[src/rtl/sram_master.sv]
// Request-stream front end for a single-port SRAM: one access per request, byte-lane writes,
// and a hardware sweep that fills [MEMBASE:MEMTOP] with INIT_VALUE.
module sram_master #(
    parameter int unsigned          DATAWIDTH  = 32,
    parameter int unsigned          ADDRWIDTH  = 16,
    parameter logic [ADDRWIDTH-1:0] MEMBASE    = 16'h0000,
    parameter logic [ADDRWIDTH-1:0] MEMTOP     = 16'hFFFF,
    parameter logic [DATAWIDTH-1:0] INIT_VALUE = 32'h0000_0000
) (
    input  logic                 clk,
    input  logic                 RSTn,
    input  logic                 req_valid,
    output logic                 req_ready,
    input  logic                 req_write,
    input  logic [ADDRWIDTH-1:0] req_addr,
    input  logic [3:0]           req_be,
    input  logic [DATAWIDTH-1:0] req_wdata,
    output logic                 rsp_valid,
    input  logic                 rsp_ready,
    output logic [DATAWIDTH-1:0] rsp_data,
    output logic                 rsp_err,
    input  logic                 init_start,
    output logic                 init_busy,
    output logic                 init_done,
    output logic [ADDRWIDTH-1:0] ADDRESS,
    output logic                 CS,
    output logic [3:0]           WE,
    output logic [DATAWIDTH-1:0] WDATA,
    input  logic [DATAWIDTH-1:0] RDATA
);

    typedef enum logic [1:0] {StIdle, StAccess, StResp, StInit} state_e;

    state_e                 r_state, w_state_nxt;
    logic                   r_rsp_valid, w_rsp_valid_nxt;
    logic [DATAWIDTH-1:0]   r_rsp_data, w_rsp_data_nxt;
    logic                   r_rsp_err, w_rsp_err_nxt;
    logic                   r_init_busy, w_init_busy_nxt;
    logic                   r_init_done, w_init_done_nxt;
    logic [ADDRWIDTH-1:0]   r_addr, w_addr_nxt;
    logic                   r_cs, w_cs_nxt;
    logic [3:0]             r_we, w_we_nxt;
    logic [DATAWIDTH-1:0]   r_wdata, w_wdata_nxt;
    // One bit wider than the address so a sweep ending at all-ones cannot wrap.
    logic [ADDRWIDTH:0]     r_init_cnt, w_init_cnt_nxt;

    logic                   w_below;
    logic                   w_above;
    logic                   w_illegal;
    logic                   w_sweep_last;
    logic [ADDRWIDTH:0]     w_cnt_inc;

    // Range bounds at the extremes of the address space are elided to keep compares non-constant.
    if (MEMBASE == '0) begin : g_no_floor
        assign w_below = 1'b0;
    end else begin : g_floor
        assign w_below = (req_addr < MEMBASE);
    end

    if (MEMTOP == '1) begin : g_no_ceiling
        assign w_above = 1'b0;
    end else begin : g_ceiling
        assign w_above = (req_addr > MEMTOP);
    end

    assign w_illegal    = w_below | w_above | (req_write & ~|req_be);
    assign w_sweep_last = (r_init_cnt == {1'b0, MEMTOP});
    assign w_cnt_inc    = r_init_cnt + {{ADDRWIDTH{1'b0}}, 1'b1};

    assign req_ready = RSTn & (r_state == StIdle) & ~init_start;
    assign rsp_valid = r_rsp_valid;
    assign rsp_data  = r_rsp_data;
    assign rsp_err   = r_rsp_err;
    assign init_busy = r_init_busy;
    assign init_done = r_init_done;
    assign ADDRESS   = r_addr;
    assign CS        = r_cs;
    assign WE        = r_we;
    assign WDATA     = r_wdata;

    always_ff @(posedge clk or negedge RSTn) begin
        if (!RSTn) begin
            r_state     <= StIdle;
            r_rsp_valid <= 1'b0;
            r_rsp_data  <= '0;
            r_rsp_err   <= 1'b0;
            r_init_busy <= 1'b0;
            r_init_done <= 1'b0;
            r_addr      <= '0;
            r_cs        <= 1'b0;
            r_we        <= 4'h0;
            r_wdata     <= '0;
            r_init_cnt  <= '0;
        end else begin
            r_state     <= w_state_nxt;
            r_rsp_valid <= w_rsp_valid_nxt;
            r_rsp_data  <= w_rsp_data_nxt;
            r_rsp_err   <= w_rsp_err_nxt;
            r_init_busy <= w_init_busy_nxt;
            r_init_done <= w_init_done_nxt;
            r_addr      <= w_addr_nxt;
            r_cs        <= w_cs_nxt;
            r_we        <= w_we_nxt;
            r_wdata     <= w_wdata_nxt;
            r_init_cnt  <= w_init_cnt_nxt;
        end
    end

    always_comb begin
        w_state_nxt     = r_state;
        w_rsp_valid_nxt = r_rsp_valid;
        w_rsp_data_nxt  = r_rsp_data;
        w_rsp_err_nxt   = r_rsp_err;
        w_init_busy_nxt = 1'b0;
        w_init_done_nxt = 1'b0;
        w_addr_nxt      = r_addr;
        w_cs_nxt        = 1'b0;
        w_we_nxt        = 4'h0;
        w_wdata_nxt     = r_wdata;
        w_init_cnt_nxt  = r_init_cnt;

        unique case (r_state)
            StIdle: begin
                if (init_start) begin
                    w_state_nxt     = StInit;
                    w_init_busy_nxt = 1'b1;
                    w_init_cnt_nxt  = {1'b0, MEMBASE};
                    w_addr_nxt      = MEMBASE;
                    w_cs_nxt        = 1'b1;
                    w_we_nxt        = 4'hF;
                    w_wdata_nxt     = INIT_VALUE;
                end else if (req_valid) begin
                    if (w_illegal) begin
                        w_state_nxt     = StResp;
                        w_rsp_valid_nxt = 1'b1;
                        w_rsp_err_nxt   = 1'b1;
                        w_rsp_data_nxt  = '0;
                    end else begin
                        w_state_nxt = StAccess;
                        w_addr_nxt  = req_addr;
                        w_cs_nxt    = 1'b1;
                        if (req_write) begin
                            w_we_nxt    = req_be;
                            w_wdata_nxt = req_wdata;
                        end
                    end
                end
            end
            StAccess: begin
                // WE still holds the access type: all-zero means this was a read.
                w_state_nxt     = StResp;
                w_rsp_valid_nxt = 1'b1;
                w_rsp_err_nxt   = 1'b0;
                w_rsp_data_nxt  = (r_we == 4'h0) ? RDATA : '0;
            end
            StResp: begin
                if (rsp_ready) begin
                    w_state_nxt     = StIdle;
                    w_rsp_valid_nxt = 1'b0;
                end
            end
            StInit: begin
                if (w_sweep_last) begin
                    w_state_nxt     = StIdle;
                    w_init_done_nxt = 1'b1;
                end else begin
                    w_init_busy_nxt = 1'b1;
                    w_init_cnt_nxt  = w_cnt_inc;
                    w_addr_nxt      = w_cnt_inc[ADDRWIDTH-1:0];
                    w_cs_nxt        = 1'b1;
                    w_we_nxt        = 4'hF;
                end
            end
            default: w_state_nxt = StIdle;
        endcase
    end

endmodule
[config.mk]
export PLATFORM = ihp-sg13g2
export DESIGN_NAME = sram_master
export DESIGN_NICKNAME = d
export VERILOG_FILES = /design/src/rtl/sram_master.sv
export SDC_FILE = /design/constraint.sdc
export NUM_CORES = 1
export LEC_CHECK = 0
export BUFFER_PORTS_ARGS = -buffer_cell sg13g2_buf_2
export CAP_MARGIN = 20
export CELL_PAD_IN_SITES_DETAIL_PLACEMENT = 0
export CELL_PAD_IN_SITES_GLOBAL_PLACEMENT = 1
export CORE_AREA = 20 20 161 164
export CTS_BUF_LIST = sg13g2_buf_4
export DETAILED_ROUTE_END_ITERATION = 16
export DIE_AREA = 0 0 181 184
export PLACE_DENSITY_LB_ADDON = 0.2
export SKIP_CTS_REPAIR_TIMING = 1
export SLEW_MARGIN = 10
export SYNTH_ARGS = -nofsm -noshare
export SYNTH_HDL_FRONTEND = slang
export SYNTH_SLANG_ARGS = --single-unit
[constraint.sdc]
create_clock -name clk -period 2.8 [get_ports clk]
set_input_delay 0.14 -clock clk [delete_from_list [all_inputs] [get_ports clk]]
set_output_delay 0.14 -clock clk [all_outputs]
set_load 0.005 [all_outputs]
* Yosys cells after proc, flatten, opt, wreduce, memory -nomap -nowiden
Cells that the tools add are included.
** Word-level totals
- Register bits :: 108
- Bits in latches :: 0
- RAM bits :: 0
- Bits in read-only memories :: 0
- Input port bits :: 90
- Output and inout bits :: 90
- Word-level logic and storage cells :: 89
- Memories kept :: 0
** Operators by class
- Add/sub/neg operators :: 1
- $mul :: 0
- Div/mod/pow operators :: 0
- $lt $le $gt $ge :: 0
- Equality and inequality tests :: 14
- Shift operators :: 0
- Multiplexer cells :: 44
- Bitwise operators :: 4
- Reduce and logical (&&, ||, !) cells :: 15
** Operators with widths (count)
- 2-to-1 mux 32 bit :: 8
- 2-to-1 mux 16 bit :: 4
- case mux 32 bit (2 select lines) :: 1
- 2-to-1 mux 17 bit :: 2
- case mux 17 bit (2 select lines) :: 1
- case mux 16 bit (2 select lines) :: 1
- 2-to-1 mux 4 bit :: 5
- adder 17 x 1 -> 17 bit, second input constant :: 1
- equality test 17 x 16 -> 1 bit, second input constant :: 1
- != test 2 bit, second input constant :: 8
- AND reduction 4 bit :: 3
- 2-to-1 mux 1 bit :: 11
- 2-to-1 mux 2 bit :: 5
- case mux 2 bit (4 select lines) :: 1
- case mux 4 bit (2 select lines) :: 1
- nonzero test 2 bit :: 4
- != test 3 bit, second input constant :: 2
- case mux 1 bit (2 select lines) :: 3
- AND reduction 3 bit :: 2
- AND reduction 5 bit :: 1
- equality test 2 bit, second input constant :: 2
- logical NOT 4 bit :: 1
- OR reduction 4 bit :: 1
- AND 1 bit :: 3
- other kinds (6) :: 6

* Depth between registers and ports, before layout
Gate-level depths: netlist of the first run.
- Word-level depth :: 7
- Gate-level depth with buffers :: 8
- Mapped depth without buffers :: 6

* Worst setup path before layout of the first run
Ideal clock, no wire load.
- Path kind :: register -> register
- Start point :: reg r_init_cnt[0]
- End point :: reg r_addr[11], in the netlist ADDRESS[11]
- Library setup time :: 118 ps
- Arrival time :: 1327 ps
- Required time :: 2682 ps
- Slack :: 1355 ps
- Cell stages (with the launch flop) :: 9
- Path buffers :: 3
- Clock period less this slack :: 1445 ps
- Path through :: dfrbpq_1 > nand3_1 > or4_1 > buf_4 > o21ai_1 > o21ai_1 > buf_4 > buf_16 > mux2_1
** Between the ends
- Word-level cells in the longest chain between the ends :: 3
- Elaborated cells between the ends (all ways) :: 6
- Those cells by class :: add/sub (1); eq/ne (2); mux (2); reduce/logical (1)
** Ends and longest elaborated chain
- start: declaration :: RTL line 45 : logic [ADDRWIDTH:0] r_init_cnt, w_init_cnt_nxt;
- start signal: assignment :: RTL line 105 : r_init_cnt <= w_init_cnt_nxt;
- adder 17 x 1 -> 17 bit or equality test 17 x 16 -> 1 bit (tied branches) :: RTL line 68, 67
- 2-to-1 mux 16 bit or != test 2 bit (tied branches)
- case mux 16 bit (2 select lines) or AND reduction 4 bit (tied branches)
- end signal: assignment :: RTL line 101 : r_addr <= w_addr_nxt;
- end: declaration :: RTL line 40 : logic [ADDRWIDTH-1:0] r_addr, w_addr_nxt;
Several ways; a longest one is shown, not always the timed one. The select of a mux whose other input is x is not followed.
A chain may end at the register's enable or synchronous reset.

* Final worst setup path of the first run
- Start point :: reg r_init_cnt[2]
- End point :: reg r_addr[4], in the netlist ADDRESS[4]
The elaborated chain is that of the path after synthesis.

==> results of run 1 <==
[layer usage]
layer / vias to the layer above / wire length [um]
Metal2: 1963 / 11000
Metal5: - / 0
Metal3: 38 / 9340
Metal1: 2179 / -
Metal4: 0 / 201
[state kept, by name, indices dropped and copies added, names as in the netlist]
signal and flops:
init_busy 1, rsp_data 32, r_init_cnt 17, WE 4
r_state 2, init_done 1, rsp_err 1, WDATA 32
CS 1, rsp_valid 1, ADDRESS 16
[metrics by stage]
stage / cell area (sq um) / std cells
after floorplan: 8630 / 462
after global placement: 10300 / 659
after detailed placement: 10300 / 659
after CTS: 10600 / 680
after global routing: 11100 / 714
final: 11100 / 714
[cell usage after synthesis]
| master | instances |
|---|---|
| dfrbpq_1 | 108 |
| inv_1 | 80 |
| a22oi_1 | 72 |
| buf_1 | 26 |
| nand3_1 | 25 |
| o21ai_1 | 25 |
| a21oi_1 | 22 |
| mux2_1 | 18 |
| nand2_1 | 12 |
| a21o_1 | 10 |
| nor2_1 | 10 |
| xnor2_1 | 10 |
| nor3_1 | 8 |
| and2_1 | 7 |
| nand4_1 | 6 |
| nor2b_1 | 4 |
| and3_1 | 3 |
| buf_4 | 3 |
| or4_1 | 3 |
| nand2b_1 | 2 |
| nor4_1 | 2 |
| and4_1 | 1 |
| buf_16 | 1 |
| inv_2 | 1 |
| nor4_2 | 1 |
| or2_1 | 1 |
| xor2_1 | 1 |
[kinds of logic after synthesis]
group                  count (synthesis)
XOR/XNOR                              11
multiplexers                          18
buffers and inverters                111
AO/OA/AOI/OAI                        129
flip-flops                           108
AND/OR/NAND/NOR                       85
[cell type report]
type,count,area share (%)
clock inverters,4,0.195
flip-flops and latches,108,47.5
inverters,81,3.97
repair buffers,261,22.7
clock buffers,17,2.21
multi-input cells,243,23.5
[critical path: cells and delay by family (launching register included)]
kind	cells	cell delay, ps
buffers and inverters	1	240
AND/OR/NAND/NOR	2	480
flip-flops	1	260
multiplexers	1	170
AO/OA/AOI/OAI	2	560
[worst max path at each step]
stage / startpoint / endpoint / cells past startpoint / slack [ps]
detailed placement: r_init_cnt[2] / ADDRESS[4] / 6 / 930
global placement: r_init_cnt[2] / ADDRESS[2] / 6 / 1060
global route: r_init_cnt[2] / ADDRESS[1] / 6 / 800
CTS: r_init_cnt[2] / ADDRESS[6] / 6 / 930
finish: r_init_cnt[2] / ADDRESS[4] / 6 / 980
floorplan: r_init_cnt[0] / ADDRESS[11] / 8 / 1360
[where the power goes]
group | internal [uW] | switching (uW)
registers | 2010 | 0
clock network | 227 | 319
logic | 60.9 | 41.5
==> reports/qor.csv, run 1 <==
metric;value;unit
largest net degree at the start of global routing;17;
Synth area leader;dfrbpq_1;
register area share after synthesis;61.4;%
clk buf depth;2;
Crit path required time;2980;ps
clock slew at reported path FFs;50;ps
Final Power;2660;uW
Post-Synthesis Cells;462;
chip height;184;um
mux contribution to synthesized area;3.79;%
Nets;802;
vias in the first global route;4205;
Metal4 Use GR;0;%
final wirelength;20.6;mm
# IOs;180;
DR vias;4180;
drt drc;0;
latest clock arrival within the worst-skew pair;300;ps
global placer's final weighted congestion;0.617;
area of the multi-input gates;2610;sq um
layer with the highest usage;Metal2;
most frequent CP cell;o21ai_1;
DP Wirelength;16.4;mm
unrepaired setup endpoints after global routing;no;
Tap Cells;0;
VDD IR max;3.35;mV
PnR worst setup slack;975;ps
full die area;33300;sq um
initial core utilization;43.9;%
n_diodes;0;
max-fanout violation count;1;
Reg2Reg Capture Point;ADDRESS[4];
Setup TNS;0;ps
YS warnings;1;
most common cell after layout, fill and taps aside;buf_2;
first-pass GRT wire length;29.7;mm
flop2flop setup slack;980;ps
Distinct cells, synth;27;
Tcrit/Tclk final;65.2;%
CP startpoint kind;flop;
final core utilization;56.7;%
post-synthesis compound-gate area fraction;15.5;%
Leakage Power;0.600;uW
area grow syn2layout;29.2;%
Worst Hold Class;in2reg;
Max Fclk;548;MHz
Largest stage delay, worst path;280;ps
Critical Path End Type;flop;
# rows;37;
Slew Limit Headroom;85.3;%
post-route ant nets;0;
Tmin final;1820;ps
Critical Path Fanout Max;7;
drt pass-1 iters;4;
clk root buf;buf_4;
H-tree levels;4;
Core Area;19700;sq um
CTS tree;built;
grt ovf;0;
crit path DAT;2010;ps
Max Slew Vio Count;0;
Metal3 Use GR;12.9;%
Worst Hold Path EP;rsp_data[28];
Sink Count;108;
wire per inst;28.8;um
setup violators final;0;
largest family of logic cells by synthesized area;compound AO/OA/AOI/OAI gates;
CP max stage cell;o21ai_1;
CTS Buf Count;17;
worst setup slack after placement;934;ps
initial antenna violation count;0;
worst hold slack;21.2;ps
DR vias/cell;5.85;
status;finished with violations;
Worst Clk Skew;5.65;ps
origin of the critical flop-to-flop path;r_init_cnt[2];
DIE WIDTH;181;um
top post-synthesis cells by area;dfrbpq_1 61%, a22oi_1 9.1%, inv_1 5.0%;
Yosys top cell area share;61.4;%
register area;5290;sq um
DR iter-0 viols;216;
CP Class;reg2reg;
Pwr per Cell Area;239;nW/um^2
layout cell share with drive strength beyond 1;27.7;%
area share of xor/xnor cells in the synthesized design;1.85;%
HP Start;RDATA[28];
MaxCap Viol Count;0;
fill cell count;1074;
most frequent cells in the layout;179 x buf_2, 108 x dfrbpq_1, 84 x inv_1, 72 x a22oi_1, 48 x buf_1;
#FFs+latches synth;108;
Tightest Pin Transition;368;ps
crit path cell chain;nand3_1 -> or4_1 -> o21ai_1 -> o21ai_1 -> buf_1 -> mux2_1;
gr usage total;7.98;%
Port Buf Inserts;179;
Mapped Nets;552;
violations in the final reports;fanout limit;
cell area after synthesis;8630;sq um
simple-gate share of the synthesized area;9.17;%
Final Hold Vio Count;0;
worst r2r path cells;6;
Avg Inst Size Synth;18.7;sq um
Hold Path Depth;3;
grt Metal2 use;19.8;%
No activity file was read; power rests on OpenSTA's default activity.
==> run 2: changes to the inputs <==
Settings changed: ABC_AREA set to 1, CORE_AREA 20 20 161 164 to 20 20 170 173, DIE_AREA 0 0 181 184 to 0 0 190 193.
Clock period 2.8 ns to 1.9 ns, I/O delays scaled along.
==> run 2 against run 1 <==
The flow still finishes with violations (fanout limit). Non-clock buffer count rose by 51. Worst setup slack worse by 930 ps. Sequential share of layout area shrank 4.1 points. Synthesized cell count is 21% higher. Critical endpoint is now ADDRESS[6].
==> reports/qor.csv, run 2 <==
metric;value;unit;change
status;finished with violations;;
violations in the final reports;fanout limit;;
final wirelength;21.7;mm;+5.6%
power share of the clock group;10.7;%;-9.8 points
most frequent cells in the layout;187 x buf_2, 128 x nand2_1, 108 x inv_1, 105 x dfrbpq_1, 85 x o21ai_1;;
unrepaired setup endpoints after global routing;yes;;
worst hold slack;48.3;ps;+27.1 ps
Post-Synthesis Cells;558;;+21%
Worst Clk Skew;9.35;ps;+3.70 ps
Metal3 Use GR;13.4;%;+0.42 points
Top delay family on crit path;simple AND/OR/NAND/NOR gates;;
crit path DAT;2040;ps;+30 ps
n_diodes;0;;unchanged
synth cell count leaders;138 x nand2_1, 108 x dfrbpq_1, 104 x inv_1;;
area grow syn2layout;39.1;%;
Core Area;22100;sq um;+12%
Tap Cells;0;;unchanged
DR vias/cell;5.22;;-11%
top post-synthesis cells by area;dfrbpq_1 60%, nand2_1 11%, o21ai_1 8.8%;;
Comb pwr share;28.4;%;+24 points
#FFs+latches synth;108;;unchanged
Pwr per Cell Area;622;nW/um^2;+160%
CTS Buf Count;17;;unchanged
Hold Path Depth;5;;+2
grt ovf;0;;unchanged
Placed Instances;765;;+16%
Leakage Power;0.694;uW;+16%
chip height;193;um;+4.9%
# rows;39;;+5.4%
layer with the highest usage;Metal2;;
vias in the first global route;4623;;+9.9%
clk root buf;buf_4;;
VDD IR max;11.5;mV;+240%
most frequent cell after synthesis;nand2_1;;
setup violators final;0;;unchanged
worst setup slack after placement;153;ps;-780 ps
CTS tree;built;;
drt drc;0;;unchanged
Avg Inst Size Synth;15.7;sq um;-16%
DIE WIDTH;190;um;+5.0%
clk buf depth;2;;unchanged
Tightest Pin Transition;383;ps;+15.5 ps
crit path cell chain;nand3_1 -> nor3_2 -> nand4_1 -> nor3_2 -> nand4_1 -> nor3_2 -> nand4_1 -> buf_1 -> nand2_2 -> buf_8 -> nand2_2 -> nand2_2;;
MaxCap Viol Count;0;;unchanged
Yosys top cell area share;60.3;%;-1.1 points
Sequential Power Share;60.9;%;-15 points
fill cell count;1250;;+16%
Crit path required time;2090;ps;-890 ps
clock slew at reported path FFs;50;ps;about the same
CP max stage cell;nand4_1;;
max-fanout violation count;1;;unchanged
Final Hold Vio Count;0;;unchanged
first-pass GRT wire length;31.2;mm;+5.0%
Mapped Nets;648;;+17%
Worst Hold Class;in2reg;;
H-tree levels;4;;unchanged
Tmin final;1850;ps;+26.4 ps
gr usage total;7.62;%;-0.36 points
wire per inst;25.0;um;-13%
Critical Path Stages;12;;+6
CP Class;reg2reg;;
area of the multi-input gates;2770;sq um;+6.1%
cell area after synthesis;8780;sq um;+1.7%
grt Metal2 use;17.6;%;-2.2 points
global placer's final weighted congestion;0.577;;-6.5%
post-route ant nets;0;;unchanged
Placed Area;10600;sq um;+2.9%
initial antenna violation count;0;;unchanged
Critical Path End Type;flop;;
Distinct cells, synth;20;;-26%
full die area;36700;sq um;+10%
Largest stage delay, worst path;220;ps;-60 ps
worst r2r path cells;12;;+6
Internal;5640;uW;+150%
fin area;12200;sq um;+9.5%
Slew Limit Headroom;84.7;%;-0.62 points
register area share after synthesis;60.3;%;-1.1 points
sw frac;25.8;%;+12 points
Main synth FF type;dfrbpq_1;;
Synth area leader;dfrbpq_1;;
Critical Path Fanout Max;8;;+1
DP Wirelength;16.8;mm;+2.4%
drt pass-1 iters;4;;unchanged
largest net degree at the start of global routing;17;;unchanged
DR vias;4527;;+8.3%
WP buf/inv;2;;+1
Final Power;7600;uW;+190%
Metal4 Use GR;0;%;unchanged
PnR worst setup slack;48.8;ps;-926 ps
latest clock arrival within the worst-skew pair;310;ps;about the same
DR iter-0 viols;162;;-25%
register area;5300;sq um;+0.10%
Finished Layout Cells;868;;+22%
Nets;956;;+19%
most common cell after layout, fill and taps aside;buf_2;;
Port Buf Inserts;179;;unchanged
CP startpoint kind;flop;;
Sink Count;108;;unchanged
sw power;1960;uW;+440%
YS warnings;1;;unchanged
# IOs;180;;unchanged
Max Slew Vio Count;0;;unchanged
initial core utilization;39.8;%;-4.1 points
Tcrit/Tclk final;97.4;%;+32 points
Max Fclk;540;MHz;-1.4%
layout cell share with drive strength beyond 1;27.6;%;-0.081 points
==> run 2: metrics by stage <==
step / TNS (ps) / utilization (%)
floorplan: 0 / -
global placement: 0 / 48.1
detailed placement: 0 / 48.1
CTS: 0 / 49.3
global route: -1670 / 55.3
finish: 0 / 55.3
==> run 2: power groups by stage <==
stage          logic, uW  registers [uW]  clock network, uW
3_5_place_dp        2000            4670                  0
4_1_cts             2010            4620                847
6_report            2150            4630                813
3_3_place_gp        1980            4650                  0
2_1_floorplan        964            4620                  0
5_1_grt             2420            4700                930
==> run 2: worst register-to-register path, delay by kind of cell, from the launching register on <==
| family | cells | stage delay [ps] |
|---|---|---|
| flops | 1 | 210 |
| buf+inv | 2 | 230 |
| simple gates | 10 | 1310 |
==> run 2: final cells by class <==
| class | count | share of cell area, % |
|---|---|---|
| flip-flops and latches | 108 | 43.4 |
| clock inverters | 4 | 0.178 |
| repair buffers | 312 | 27.1 |
| inverters | 104 | 4.64 |
| clock buffers | 17 | 2.02 |
| multi-input cells | 323 | 22.7 |
==> run 2: path summary, 6_finish.rpt <==
kind,from,to,slack [ps]
setup / recovery,r_init_cnt[1],ADDRESS[6],50
hold / removal,req_addr[14],ADDRESS[14],50
setup reg to reg,r_init_cnt[1],ADDRESS[6],50
hold reg to reg,ADDRESS[11],ADDRESS[11],290
max in group asynchronous,RSTn,WDATA[7],910
min in group asynchronous,RSTn,r_init_cnt[9],400
==> run 2: routing by layer <==
metal   routed length, um  share of wire (%)  up-vias
Metal2              11000                 51     2026
Metal4                320                1.5        2
Metal5                  3              0.014        -
Metal3              10400                 48       57
Metal1                  -                  -     2442
==> run 2: kinds of logic (layout without fill, tap and decap cells) <==
logic type / count (synthesis) / count (layout) / share of synthesized area (%)
DFF: 108 / 108 / 60.3
AOI/OAI and AO/OA: 91 / 91 / 9.41
and+or+nand+nor: 232 / 232 / 21.7
buffers and inverters: 127 / 437 / 8.60
==> run 3: changes to the inputs <==
Settings changed: CORE_AREA 20 20 170 173 to 20 20 148 202, CTS_BUF_LIST sg13g2_buf_4 to not set, DIE_AREA 0 0 190 193 to 0 0 168 222, SETUP_SLACK_MARGIN set to 0.02.
==> run 3 against run 2 <==
The run ends with hold timing, fanout limit unresolved. Clock power is 130% higher. Maximum frequency about the same. Worst setup slack worse by 1.8 ps. Register-to-register slack is essentially flat. Sequential cell count is the same. Sequential share of layout area shrank 1.0 points. Sequential power is essentially flat. Critical path depth is the same. Cell count shrank 0.69%. Die area up 1.7%. Global-route usage is 0.14 points higher. Critical path type unchanged. Critical endpoint unchanged. Highest routed layer is now Metal4.
==> reports/qor.csv, run 3 (synthesized netlist as in run 2, its figures left out) <==
metric;value;unit;change
status;finished with violations;;
violations in the final reports;hold timing, fanout limit;;
wire per inst;25.8;um;+2.9%
DR vias;4665;;+3.0%
n_diodes;0;;unchanged
most common cell after layout, fill and taps aside;buf_2;;
Nets;950;;-0.63%
Leakage Power;0.727;uW;+4.9%
clock slew at reported path FFs;30;ps;-20 ps
grt ovf;0;;unchanged
crit path DAT;2030;ps;about the same
Sink Count;108;;unchanged
Core Area;22700;sq um;+2.7%
DR vias/cell;5.41;;+3.8%
Pwr per Cell Area;689;nW/um^2;+11%
gr usage total;7.76;%;+0.14 points
largest net degree at the start of global routing;17;;unchanged
Metal3 Wirelength;10.0;mm;-3.4%
CTS Buf Count;17;;unchanged
DP Wirelength;17.4;mm;+3.9%
MaxCap Viol Count;0;;unchanged
Critical Path End Type;flop;;
area grow syn2layout;42.4;%;
initial antenna violation count;0;;unchanged
CP Class;reg2reg;;
Setup TNS;0;ps;unchanged
first-pass GRT wire length;32.1;mm;+2.7%
DR iter-0 viols;205;;+27%
Placed Instances;770;;+0.65%
DR WL Metal4;542;um;+69%
CP startpoint kind;flop;;
fin area;12500;sq um;+2.3%
drt pass-1 iters;5;;+1
Slew Limit Headroom;85.2;%;+0.45 points
Max Fclk;540;MHz;about the same
Crit path required time;2080;ps;about the same
DIE WIDTH;168;um;-12%
H-tree levels;4;;unchanged
global placer's final weighted congestion;0.579;;+0.35%
Max Slew Vio Count;0;;unchanged
final wirelength;22.2;mm;+2.2%
Final Hold Vio Count;2;;+2
# IOs;180;;unchanged
Placed Area;10600;sq um;+0.10%
drt drc;0;;unchanged
Tightest Pin Transition;372;ps;-11.3 ps
Tap Cells;0;;unchanged
most frequent cells in the layout;186 x buf_2, 138 x nand2_1, 108 x dfrbpq_1, 108 x inv_1, 85 x o21ai_1;;
Metal2 Wirelength;11.7;mm;+5.5%
Worst Clk Skew;10.7;ps;+1.39 ps
Critical Path Fanout Max;8;;unchanged
initial core utilization;38.7;%;-1.1 points
vias in the first global route;4620;;-0.065%
full die area;37300;sq um;+1.7%
Tmin final;1850;ps;+1.79 ps
Tcrit/Tclk final;97.5;%;about the same
clk root buf;buf_8;;
setup violators final;0;;unchanged
max-fanout violation count;1;;unchanged
Worst Hold Class;in2reg;;
Finished Layout Cells;862;;-0.69%
layout cell share with drive strength beyond 1;25.8;%;-1.9 points
latest clock arrival within the worst-skew pair;300;ps;about the same
Port Buf Inserts;179;;unchanged
chip height;222;um;+15%
post-route ant nets;0;;unchanged
VDD IR max;9.82;mV;-14%
CTS tree;built;;
clk buf depth;2;;unchanged
# rows;47;;+21%
worst hold slack;-20.8;ps;-69.1 ps
run 3: changes by cell type in the layout (fill, tap and decap cells not counted):
cell / change
buf_16: +16
nor3_2: -1
buf_2: -1
dfrbpq_2: -3
nand2_1: +10
buf_1: +5
buf_8: -3
nand2_2: -10
buf_4: -16
nor3_1: +1
dlygate4sd3_1: -7
dfrbpq_1: +3
run 3: power breakdown:
group / internal, uW / total, uW / switching (uW)
clock network: 1270 / 1900 / 635
registers: 4320 / 4650 / 327
logic: 923 / 2060 / 1130
run 3: per-stage QoR:
| stage | power [uW] | util, % | worst slack [ps] |
|---|---|---|---|
| floorplan | 5580 | - | 336 |
| global placement | 6610 | 46.9 | 140 |
| detailed placement | 6650 | 46.9 | 33.9 |
| CTS | 8580 | 50.3 | 20.4 |
| global route | 9050 | 55.1 | -18.3 |
| finish | 8610 | 55.1 | 47.0 |
run 3: path summary, 6_finish.rpt:
kind,end,cells past startpoint,slack (ps),start
max in group asynchronous,rsp_data[22],4,1170,RSTn
hold reg to reg,ADDRESS[7],2,290,ADDRESS[7]
hold / removal,WDATA[10],3,-20,req_wdata[10]
setup / recovery,ADDRESS[6],12,50,r_init_cnt[0]
setup reg to reg,ADDRESS[6],12,50,r_init_cnt[0]
min in group asynchronous,ADDRESS[12],1,70,RSTn
run 3: area by class of cell:
type                            instances  area [sq um]
Clock inverter                          4          21.8
Multi-Input combinational cell        323          2730
Sequential cell                       108          5290
Clock buffer                           17           749
Fill cell                            1260         10200
Timing Repair Buffer                  306          3140
Inverter                              104           566
run 3: critical path: stages (launching register included):
cell	delay (ps)
dfrbpq_1	200
nand3_1	140
nor3_2	140
nand4_1	190
nor3_2	150
nand4_1	200
nor3_2	120
nand4_1	180
buf_1	120
nand2_2	40
buf_2	170
nand2_2	60
nand2_1	40
run 3: metal layers:
layer   vias to the layer above  part of all wire (%)  global-route usage, %
Metal1                     2435                     -                      -
Metal2                     2143                    52                   19.4
Metal3                       87                    45                   12.4
Metal4                        0                   2.4                 0.0496
Metal5                        -                     0                      0
